File: config.mk
export PLATFORM = asap7
export DESIGN_NAME = fetch_unit_flat
export DESIGN_NICKNAME = d
export VERILOG_FILES = /design/src/rtl/fetch_unit_if.sv /design/src/rtl/fetch_unit.sv /design/src/flat_wrapper.sv
export SDC_FILE = /design/constraint.sdc
export NUM_CORES = 1
export LEC_CHECK = 0
export ABC_AREA = 1
export ABC_CLOCK_PERIOD_IN_PS = 1160
export BUFFER_PORTS_ARGS = -buffer_cell BUFx4_ASAP7_75t_R
export CAP_MARGIN = 20
export CORE_AREA = 1 1 19.5 19.7
export CORNER = WC
export DETAILED_ROUTE_END_ITERATION = 10
export DIE_AREA = 0 0 20.5 20.7
export HOLD_SLACK_MARGIN = 6.0
export PLACE_DENSITY = 0.91
export SETUP_SLACK_MARGIN = 40.0
export SYNTH_ARGS = -nofsm -noshare
export SYNTH_HDL_FRONTEND = slang
export SYNTH_SLANG_ARGS = --single-unit
File: constraint.sdc
# times in ps, capacitances in fF
create_clock -name clk -period 1160 [get_ports clk]
set_input_delay 232 -clock clk [delete_from_list [all_inputs] [get_ports clk]]
set_output_delay 232 -clock clk [all_outputs]
set_load 10 [all_outputs]
File: src/rtl/fetch_unit_if.sv
// Bundle of the fetch stage's memory, decode-side and redirect signals.
// The master side is the fetch unit; the slave side is the memory/decode environment.
interface fetch_unit_if #(
    parameter int ADDR_W  = 32,
    parameter int INSTR_W = 32
);
    logic               imem_req_valid;
    logic [ADDR_W-1:0]  imem_req_addr;
    logic               imem_req_ready;
    logic [INSTR_W-1:0] imem_resp_data;

    logic               out_valid;
    logic [INSTR_W-1:0] out_instr;
    logic [ADDR_W-1:0]  out_pc;
    logic               out_ready;

    logic               redirect_valid;
    logic               redirect_mode;
    logic [ADDR_W-1:0]  redirect_addr;
    logic               misalign;

    modport master (
        output imem_req_valid, imem_req_addr,
        input  imem_req_ready, imem_resp_data,
        output out_valid, out_instr, out_pc,
        input  out_ready,
        input  redirect_valid, redirect_mode, redirect_addr,
        output misalign
    );

    modport slave (
        input  imem_req_valid, imem_req_addr,
        output imem_req_ready, imem_resp_data,
        input  out_valid, out_instr, out_pc,
        output out_ready,
        output redirect_valid, redirect_mode, redirect_addr,
        input  misalign
    );
endinterface

File: src/rtl/fetch_unit.sv
// Instruction fetch stage: PC generation, one-cycle-latency memory requests,
// an in-order prefetch buffer and absolute/relative redirects that flush everything.
module fetch_unit #(
    parameter int                ADDR_W       = 32,
    parameter int                INSTR_W      = 32,
    parameter logic [ADDR_W-1:0] RESET_VECTOR = '0,
    parameter int                PC_STEP      = 4,
    parameter int                DEPTH        = 2
) (
    input logic          clk,
    input logic          reset,
    fetch_unit_if.master bus
);
    localparam int PTR_W = (DEPTH > 1) ? $clog2(DEPTH) : 1;
    localparam int CNT_W = $clog2(DEPTH + 1);
    localparam logic [ADDR_W-1:0] STEP     = ADDR_W'(PC_STEP);
    localparam logic [ADDR_W-1:0] LOW_MASK = ADDR_W'(PC_STEP - 1);

    logic [ADDR_W-1:0]  fetch_pc;
    logic [ADDR_W-1:0]  inflight_pc;
    logic [ADDR_W-1:0]  last_pc;
    logic [INSTR_W-1:0] instr_q [DEPTH];
    logic [ADDR_W-1:0]  pc_q    [DEPTH];
    logic [PTR_W-1:0]   rd_ptr;
    logic [PTR_W-1:0]   wr_ptr;
    logic [CNT_W-1:0]   count;
    logic               inflight;
    logic               misalign_q;

    logic               pop;
    logic               push;
    logic               accept;
    logic [CNT_W:0]     credit;
    logic [ADDR_W-1:0]  base;
    logic [ADDR_W-1:0]  raw_target;
    logic [ADDR_W-1:0]  target;

    function automatic logic [PTR_W-1:0] next_ptr(input logic [PTR_W-1:0] p);
        return (p == PTR_W'(DEPTH - 1)) ? '0 : p + PTR_W'(1);
    endfunction

    assign bus.out_valid = (count != '0);
    assign bus.out_instr = instr_q[rd_ptr];
    assign bus.out_pc    = pc_q[rd_ptr];
    assign bus.misalign  = misalign_q;

    // A redirect swallows both the pop and the pending response in its cycle.
    assign pop    = bus.out_valid & bus.out_ready & ~bus.redirect_valid;
    assign push   = inflight & ~bus.redirect_valid;
    assign credit = {1'b0, count} - {{CNT_W{1'b0}}, pop} + {{CNT_W{1'b0}}, inflight};

    assign bus.imem_req_valid = ~bus.redirect_valid & (credit < (CNT_W + 1)'(DEPTH));
    assign bus.imem_req_addr  = fetch_pc;
    assign accept             = bus.imem_req_valid & bus.imem_req_ready;

    assign base       = bus.out_valid ? bus.out_pc : last_pc;
    assign raw_target = bus.redirect_mode ? (base + bus.redirect_addr) : bus.redirect_addr;
    assign target     = raw_target & ~LOW_MASK;

    always_ff @(posedge clk) begin
        if (push) begin
            instr_q[wr_ptr] <= bus.imem_resp_data;
            pc_q[wr_ptr]    <= inflight_pc;
        end
    end

    always_ff @(posedge clk or posedge reset) begin
        if (reset) begin
            fetch_pc    <= RESET_VECTOR;
            inflight_pc <= RESET_VECTOR;
            last_pc     <= RESET_VECTOR;
            rd_ptr      <= '0;
            wr_ptr      <= '0;
            count       <= '0;
            inflight    <= 1'b0;
            misalign_q  <= 1'b0;
        end else begin
            misalign_q <= bus.redirect_valid & (|(raw_target & LOW_MASK));
            if (bus.redirect_valid) begin
                fetch_pc <= target;
                rd_ptr   <= '0;
                wr_ptr   <= '0;
                count    <= '0;
                inflight <= 1'b0;
            end else begin
                inflight <= accept;
                if (accept) begin
                    fetch_pc    <= fetch_pc + STEP;
                    inflight_pc <= fetch_pc;
                end
                if (push) begin
                    wr_ptr <= next_ptr(wr_ptr);
                end
                if (pop) begin
                    rd_ptr  <= next_ptr(rd_ptr);
                    last_pc <= bus.out_pc;
                end
                if (push && !pop) begin
                    count <= count + CNT_W'(1);
                end else if (!push && pop) begin
                    count <= count - CNT_W'(1);
                end
            end
        end
    end
endmodule

File: src/flat_wrapper.sv
// flat-port wrapper written by rule: the top's interface ports become plain ports
module fetch_unit_flat 
#(
    parameter int                ADDR_W       = 32,
    parameter int                INSTR_W      = 32,
    parameter logic [ADDR_W-1:0] RESET_VECTOR = '0,
    parameter int                PC_STEP      = 4,
    parameter int                DEPTH        = 2
)
  (clk, reset, bus_imem_req_valid, bus_imem_req_addr, bus_imem_req_ready, bus_imem_resp_data, bus_out_valid, bus_out_instr, bus_out_pc, bus_out_ready, bus_redirect_valid, bus_redirect_mode, bus_redirect_addr, bus_misalign);
  fetch_unit_if #(.ADDR_W(ADDR_W), .INSTR_W(INSTR_W)) bus_i ();
  input logic clk;
  input logic reset;
  output wire logic [$bits(bus_i.imem_req_valid)-1:0] bus_imem_req_valid;
  output wire logic [$bits(bus_i.imem_req_addr)-1:0] bus_imem_req_addr;
  input wire logic [$bits(bus_i.imem_req_ready)-1:0] bus_imem_req_ready;
  input wire logic [$bits(bus_i.imem_resp_data)-1:0] bus_imem_resp_data;
  output wire logic [$bits(bus_i.out_valid)-1:0] bus_out_valid;
  output wire logic [$bits(bus_i.out_instr)-1:0] bus_out_instr;
  output wire logic [$bits(bus_i.out_pc)-1:0] bus_out_pc;
  input wire logic [$bits(bus_i.out_ready)-1:0] bus_out_ready;
  input wire logic [$bits(bus_i.redirect_valid)-1:0] bus_redirect_valid;
  input wire logic [$bits(bus_i.redirect_mode)-1:0] bus_redirect_mode;
  input wire logic [$bits(bus_i.redirect_addr)-1:0] bus_redirect_addr;
  output wire logic [$bits(bus_i.misalign)-1:0] bus_misalign;
  assign bus_imem_req_valid = bus_i.imem_req_valid;
  assign bus_imem_req_addr = bus_i.imem_req_addr;
  assign bus_i.imem_req_ready = bus_imem_req_ready;
  assign bus_i.imem_resp_data = bus_imem_resp_data;
  assign bus_out_valid = bus_i.out_valid;
  assign bus_out_instr = bus_i.out_instr;
  assign bus_out_pc = bus_i.out_pc;
  assign bus_i.out_ready = bus_out_ready;
  assign bus_i.redirect_valid = bus_redirect_valid;
  assign bus_i.redirect_mode = bus_redirect_mode;
  assign bus_i.redirect_addr = bus_redirect_addr;
  assign bus_misalign = bus_i.misalign;
  fetch_unit #(.ADDR_W(ADDR_W), .INSTR_W(INSTR_W), .RESET_VECTOR(RESET_VECTOR), .PC_STEP(PC_STEP), .DEPTH(DEPTH)) u_core (.clk(clk), .reset(reset), .bus(bus_i));
endmodule
---- Word-level counts from Yosys, hierarchy flattened ----
Memories as Yosys holds them, arrays and structs flattened.
Index checks and enable logic that the tools add are counted.
word-level totals
  flip-flop bits (word level) ............. 102
  bits in latches ......................... 0
  RAM bits ................................ 128
  memory bits (read-only) ................. 0
  bits of input ports ..................... 70
  output and inout bits ................... 99
  memories ................................ 2
memories
  name            depth  width  read ports  clocked after memory_dff  wr ports  RTL line          source
  u_core.instr_q  2      32     1           0                         1         fetch_unit.sv:22  logic [INSTR_W-1:0] instr_q [DEPTH];
  u_core.pc_q     2      32     1           0                         1         fetch_unit.sv:23  logic [ADDR_W-1:0] pc_q [DEPTH];
cells by class
  $add $sub $neg .......................... 8
  multiply operators ...................... 0
  div/mod/pow operators ................... 0
  order comparisons ....................... 1
  eq/ne operators ......................... 0
  shift-type cells ........................ 0
  multiplexer cells ....................... 16
  bitwise operators ....................... 7
  reductions and logical operators ........ 12
operator list
  kind                                                 number
  2-to-1 mux 32 bit                                    4
  adder 32 x 3 -> 32 bit (second input constant)       1
  adder 32 bit                                         1
  2-to-1 mux 1 bit                                     9
  nonzero test 2 bit                                   4
  AND 1 bit                                            6
  2-to-1 mux 2 bit                                     3
  AND reduction 2 bit                                  2
  adder 3 x 1 -> 3 bit                                 1
  < comparator 3 x 2 -> 1 bit (second input constant)  1
  nonzero test 3 bit                                   1
  subtractor 2 x 1 -> 3 bit                            1
  adder 1 bit (second input constant)                  2
  adder 2 x 1 -> 2 bit (second input constant)         1
  logical AND 1 bit                                    2
  logical NOT 1 bit                                    2
  OR reduction 2 bit                                   1
  subtractor 2 x 1 -> 2 bit (second input constant)    1
  inverter 1 bit                                       1

---- Depth between registers and ports, before layout ----
Gate-level depths: netlist of the first run.
  word-level depth ........................ 10
  depth in mapped cells ................... 18
  gate-level depth less buffers ........... 16

---- Least setup slack after synthesis of the first run ----
Ideal clock, no wire load.
  kind .................................... input to output
  start point ............................. in bus_redirect_valid
  end point ............................... out bus_imem_req_valid
  arrival time ............................ 456.4 ps
  required time ........................... 928.0 ps
  slack ................................... 471.6 ps
  stages .................................. 6
  cell sequence ........................... INVx1 AND3x1 BUFx2 NAND2x1 AO21x1 AND2x2
on the way
  cells in the longest elaborated chain, start to end .. 6
ends and longest elaborated chain
  item                          RTL line            source
  start, declared               flat_wrapper.sv:22  input wire logic [$bits(bus_i.redirect_valid)-1:0] bus_redirect_valid;
  inverter 1 bit (no line) (*)  --
  AND 1 bit                     fetch_unit.sv:48    assign pop = bus.out_valid & bus.out_ready & ~bus.redirect_valid;
  subtractor 2 x 1 -> 3 bit     fetch_unit.sv:50    assign credit = {1'b0, count} - {{CNT_W{1'b0}}, pop} + {{CNT_W{1'b0}}, inflight};
  adder 3 x 1 -> 3 bit          fetch_unit.sv:50
  < comparator 3 x 2 -> 1 bit   fetch_unit.sv:52    assign bus.imem_req_valid = ~bus.redirect_valid & (credit < (CNT_W + 1)'(DEPTH));
  AND 1 bit (*)                 fetch_unit.sv:52
  end, declared                 flat_wrapper.sv:14  output wire logic [$bits(bus_i.imem_req_valid)-1:0] bus_imem_req_valid;
Mark *: on every way between the ends. The rest lies on a longest branch, timed or not.

---- Worst setup path in the final report of the first run ----
  start point ............................. reg u_core.rd_ptr
  end point ............................... out bus_out_instr[4]
on the way
  cells in the longest elaborated chain, start to end .. 1
ends and longest elaborated chain
  item                      RTL line            source
  start, declared           fetch_unit.sv:24    logic [PTR_W-1:0] rd_ptr;
  start signal, assigned    fetch_unit.sv:95    rd_ptr <= next_ptr(rd_ptr);
  memory read (2 x 32 bit)  --
  end, declared             flat_wrapper.sv:19  output wire logic [$bits(bus_i.out_instr)-1:0] bus_out_instr;
Every way passes these cells.

==> run metrics, run 1 <==
routed len/inst=2.16 um; cells after synthesis=1836; clock slew seen by the registers of the worst setup and hold paths=23 ps; largest net degree at the start of global routing=84; H-tree depth=1; M3 WL=2.28 mm; Net Sw Frac=0.506; YS warnings=1; post-synth cell types=36; LEAKAGE=2420 nW; Core Region=339 sq um; Worst R2R Path Depth=14; FP Rows=68; hold depth=1; total CTS buffers=28; Mapped Area=220 sq um; Post-Route WL=4.76 mm; Vias=16200; clock buffer depth=3; most frequent cell after synthesis=NOR2x1; Final nets=2113; die width=20.5 um; critical path cell sequence=INVx6 -> BUFx3 -> NOR2x1 -> AO21x1 -> BUFx4; M4 wire length=756 um; Critical Path Fanout Max=65; Die Y=20.7 um; clk sink count=220; Final Setup Violations=0; CTS tree=done; Post-synth top cells=NOR2x1, INVx1, AO21x1; DR iter-0 viols=352; final-report hold violation count=0; vias in the first global route=15100; PortBufs=164; Detailed Place HPWL=3.54 mm; #FFs+latches synth=220; Gate power share=0.677; WHS Endpoint=u_core.bus.imem_req_addr[15]; area grow syn2layout=10.7%; Main synth FF type=DFFHQNx1; setup TNS=0 ps; DRC viols=0; max_cap viols=0; DR vias/cell=7.38; Hold Startpoint=u_core.bus.imem_req_addr[15]; r2r setup slk=315 ps; Root Buffer=BUFx4; first-pass GRT wire length=7.46 mm; post-synth top area share=0.166; routability cong.=0.599; Post-CTS Setup Inserts=0; crit path time final=925 ps; Initial Util=0.648; WL M2=1.59 mm; Slew Viols, Final=0; post_cts resized=0; Reg2Reg Capture Point=u_core.bus.imem_req_addr[28]; Final Non-Filler Cells=2200; sequential share of the synthesized area=0.330; cell taking the most area after synthesis=DFFASRHQNx1; VDD IR max=0.00217 V; Hold Buf Count CTS=0; Worst slew margin=0.117; crit path kind=reg2out; Crit Reg-Reg Startpoint=u_core.count[0]; WHS=90.7 ps; nature of the critical path startpoint=register; Die Footprint=424 sq um; # diodes=0; Skew-Pair Late Insertion Delay=153 ps; pwr dens=6870 nW/um^2; async set-reset flop share out of synthesis=0.436; slowest CP cell=BUFx3; hold crit path type=reg2reg; Pre-antenna DRT Iters=4; ANT nets after route=0; fin crit share=0.798; share of layout cells above drive strength 1=0.216; GRT Total Usage=0.134; Finished Core Util=0.717; f_max=1.08 GHz; Worst-Margin Slew=283 ps; RSZ-0062 raised after global routing=false; Syn Area/Cell=0.120 sq um; sequential fraction of design power=0.239; top area cells in the synthesized netlist=DFFASRHQNx1, DFFHQNx1, NOR2x1; grt total ovfl=0; I/O pin count=169; Largest stage delay, worst path=143 ps; Clk network pwr share=0.085; CP arrival=693 ps; skew final=13.6 ps; Pint=0.000823 W; Required @ worst endpoint=928 ps; status=completed; P_sw=0.000847 W; crit end category=output port; DP Cell Count=2149
[stage by stage]
stage | power, W | setup slack [ps] | instance area (sq um)
4_1_cts | 0.00167 | 252 | 243
3_5_place_dp | 0.00152 | 258 | 236
3_3_place_gp | 0.00151 | 269 | 236
5_1_grt | 0.00173 | 216 | 243
2_1_floorplan | 0.00137 | 472 | 224
6_report | 0.00167 | 235 | 243
[layout make-up]
| type | instances | area (sq um) |
|---|---|---|
| Tie cell | 100 | 4.37 |
| Clock buffer | 48 | 6.33 |
| Clock inverter | 3 | 0.467 |
| Timing Repair Buffer | 179 | 18.2 |
| Sequential cell | 220 | 72.6 |
| Tap cell | 136 | 3.97 |
| Fill cell | 1669 | 95.8 |
| Inverter | 246 | 11.0 |
| Multi-Input combinational cell | 1268 | 126 |
[logic make-up after synthesis]
kind of cell,share of synthesized area
buffers and inverters,0.0947
adders and majority gates,0.000597
AOI/OAI and AO/OA,0.274
DFF,0.330
other,0.000398
xor gates and xnor gates,0.0287
and+or+nand+nor,0.272
[worst max-delay path, delay by kind of cell, from the launching register on]
family / cells / cell delay [ps]
AOI/OAI and AO/OA: 1 / 42
and+or+nand+nor: 1 / 48
DFF: 1 / 118
buffers and inverters: 3 / 287
[power by group through the flow]
stage,sequential (W),combinational [W],clock (W)
final,0.000399,0.00113,0.000142
after global routing,0.000404,0.00117,0.000148
after CTS,0.000398,0.00113,0.000141
after detailed placement,0.000402,0.00112,0
after global placement,0.000400,0.00111,0
after floorplan,0.000390,0.000985,0
[cell usage in the layout (no fill, tap or decap), types with 7 or more instances in the layout]
cell type    count
AND2x2          48
NOR2x1         268
NOR3x1           7
INVx2            8
TIEHIx1         96
OA21x2          88
OAI21x1        120
AND3x1          32
AOI21x1        123
NAND2x1        234
AOI22x1         13
OR3x1            8
DFFHQNx1       124
BUFx8           25
NAND3x1         14
XOR2x2          33
BUFx4          169
DFFASRHQNx1     96
AO21x1         235
INVx1          237
NAND2x2         21
BUFx2           19
[worst max-delay path by stage]
stage	startpoint	to	slack, ps	cells past startpoint
finish	u_core.rd_ptr	bus_out_instr[4]	235	5
global route	u_core.rd_ptr	bus_out_instr[21]	216	5
CTS	u_core.rd_ptr	bus_out_instr[20]	252	5
detailed placement	bus_redirect_valid	u_core.bus.imem_req_addr[29]	258	13
global placement	bus_redirect_valid	u_core.bus.imem_req_addr[29]	269	13
floorplan	bus_redirect_valid	bus_imem_req_valid	472	6
[state kept, by name (all words and copies together), names as in the netlist]
| signal | flops |
|---|---|
| u_core.instr_q | 64 |
| u_core.rd_ptr | 1 |
| u_core.bus.imem_req_addr | 30 |
| u_core.pc_q | 60 |
| u_core.inflight | 1 |
| u_core.inflight_pc | 30 |
| u_core.count | 2 |
| u_core.last_pc | 30 |
| u_core.bus.misalign | 1 |
| u_core.wr_ptr | 1 |
[per-layer routing]
layer,part of all wire,vias to the layer above,track usage
M7,0,-,0
M6,0,0,0
M5,0.029,0,0.0244
M4,0.16,162,0.0430
M3,0.48,1188,0.271
M2,0.33,8740,0.316
M1,-,6153,-
Power figures use the tool's default switching activity.
==> run 2: changes to the inputs <==
ABC_CLOCK_PERIOD_IN_PS = 770   (was 1160)
CORE_AREA = 1 1 21.1 21.3   (was 1 1 19.5 19.7)
DIE_AREA = 0 0 22.1 22.3   (was 0 0 20.5 20.7)
PLACE_DENSITY = 0.82   (was 0.91)
clock period = 770 ps   (was 1160 ps; I/O delays follow)
==> run 2 against run 1 <==
  * Clock power is 53% higher
  * Critical path depth is 10 higher
  * Via count increased by 0.97%
  * Utilization down 10 points
  * Clock skew up 1.6 ps
==> run metrics, run 2 (same netlist as run 1, synthesis figures left out) <==
status=completed; hold crit path type=in2reg; ANT nets after route=0 (unchanged); GRT Total Usage=0.122 (-0.0116); crit path kind=reg2reg; DR vias/cell=7.34 (-0.61%); die width=22.1 um (+7.8%); CP Launch Point=u_core.rd_ptr; RSZ-0062 raised after global routing=false; first-pass GRT wire length=7.84 mm (+5.1%); nature of the critical path startpoint=register; largest net degree at the start of global routing=67 (-20%); DR iter-0 viols=411 (+17%); clock slew seen by the registers of the worst setup and hold paths=25 ps (+2 ps); Crit Reg-Reg Startpoint=u_core.rd_ptr; Final nets=2137 (+1.1%); M3 GRT Util=0.236 (-0.0351); I/O pin count=169 (unchanged); Initial Util=0.549 (-0.0991); Power Total=0.00254 W (+52%); setup TNS=0 ps (unchanged); GR M4 Demand/Resource=0.0325 (-0.0105); Skew-Pair Late Insertion Delay=157 ps (+4 ps); fin crit share=0.927; PortBufs=164 (unchanged); VDD IR max=0.00396 V (+82%); Slew Viols, Final=0 (unchanged); total CTS buffers=28 (unchanged); WL M2=1.87 mm (+17%); Regs by FF count=u_core.instr_q: 64 flops, u_core.pc_q: 60 flops; GRT Max-Usage Layer=M2; Final Non-Filler Cells=2235 (+1.6%); Vias=16400 (+0.97%); max_cap viols=0 (unchanged); DRC viols=0 (unchanged); most common cell after layout, fill and taps aside=NOR2x1; clock buffer depth=3 (unchanged); pwr dens=10300 nW/um^2 (+50%); Worst slew margin=0.285 (+0.168); Final Setup Violations=0 (unchanged); M4 wire length=722 um (-4.5%); skew final=15.1 ps (+1.55 ps); clk sink count=220 (unchanged); f_max=1.40 GHz; M2 Resource Use GR=0.309 (-0.00768); max reg flops=64 (unchanged); routability cong.=0.609 (+1.6%); CP arrival=828 ps (+135 ps); Biggest register=u_core.instr_q; Worst-Margin Slew=229 ps (-53.8 ps); commonest cells after routing, fill and taps aside=NOR2x1, INVx1, AO21x1, NAND2x1, BUFx4; FP Rows=74 (+8.8%); Detailed Place HPWL=3.89 mm (+9.9%); Critical Path Fanout Max=20 (-69%); Root Buffer=BUFx4; LEAKAGE=2480 nW (+2.3%); Die Footprint=493 sq um (+16%); CTS tree=done; grt total ovfl=0 (unchanged); area grow syn2layout=12.0%; final-report hold violation count=0 (unchanged); Die Y=22.3 um (+7.7%); DP Cell Count=2180 (+1.4%); Pre-antenna DRT Iters=4 (unchanged); Post-Route WL=5.07 mm (+6.6%); H-tree depth=1 (unchanged); Hold Startpoint=bus_imem_resp_data[30]; M3 WL=2.36 mm (+3.4%); routed len/inst=2.27 um (+4.9%); Required @ worst endpoint=885 ps (-43 ps); Core Region=400 sq um (+18%); vias in the first global route=14600 (-2.8%); share of layout cells above drive strength 1=0.225 (+0.00912); crit path time final=713 ps; crit end category=register; # diodes=0 (unchanged)
==> run 2: worst paths after layout <==
path | to | slack, ps | cells past startpoint
worst max register to register | u_core.bus.imem_req_addr[14] | 57 | 15
worst min register to register | u_core.bus.imem_req_addr[15] | 85 | 1
worst min-delay path | u_core.instr_q[0][30] | 44 | 2
worst max-delay path | u_core.bus.imem_req_addr[14] | 57 | 15
max in group asynchronous | u_core.last_pc[14] | 537 | 3
min in group asynchronous | u_core.inflight_pc[6] | 48 | 2
==> run 2: where the power goes <==
part           internal (W)  total, W  switching, W  leakage, nW
Clock              0.000118  0.000217     0.0000989          118
Combinational      0.000656   0.00173       0.00107         1750
Sequential         0.000479  0.000600      0.000121          612
Total               0.00125   0.00254       0.00129         2480
==> run 2: metrics by stage <==
stage / utilization / hold slack, ps / setup WS [ps] / area (sq um)
floorplan: - / 80.3 / 134 / 224
global placement: 0.596 / 83.2 / 73.1 / 238
detailed placement: 0.596 / 84.0 / 66.4 / 238
CTS: 0.614 / 37.6 / 44.0 / 246
global route: 0.615 / 30.5 / 40.3 / 246
finish: 0.615 / 43.6 / 56.6 / 246
==> run 2: final cells by class <==
class	instances	area (sq um)
tap	148	4.32
clock buffer	44	6.20
tie	100	4.37
inverter	246	11.0
timing repair buffer	203	20.7
clock inverter	6	0.685
sequential	220	72.6
fill	2136	154
multi-input combinational	1268	126
==> run 2: what timing repair did <==
item / in CTS / in global routing
resized for setup: 4 / 5
hold buffers: 0 / 0
pin swaps: 0 / 2
setup buffers: 2 / 2
cloned: 0 / 1
endpoints found under the setup margin: 33 / 41
==> run 2: metal layers <==
| layer | share of wire | vias up |
|---|---|---|
| M1 | - | 6199 |
| M5 | 0.025 | 0 |
| M6 | 0 | 0 |
| M4 | 0.14 | 130 |
| M7 | 0 | - |
| M3 | 0.46 | 1142 |
| M2 | 0.37 | 8929 |
==> run 2: worst max-delay path, cell delays in order (launching register included) <==
cell,delay [ps]
DFFASRHQNx1,107
BUFx6f,41
INVx6,30
BUFx6f,57
NAND2x1,30
NAND2x1,34
NOR2x1,25
OAI21x1,39
NAND2x2,31
NOR2x1,37
AND2x2,51
AOI21x1,35
AND2x2,45
XOR2x1,37
AO21x1,44
AOI21x1,22
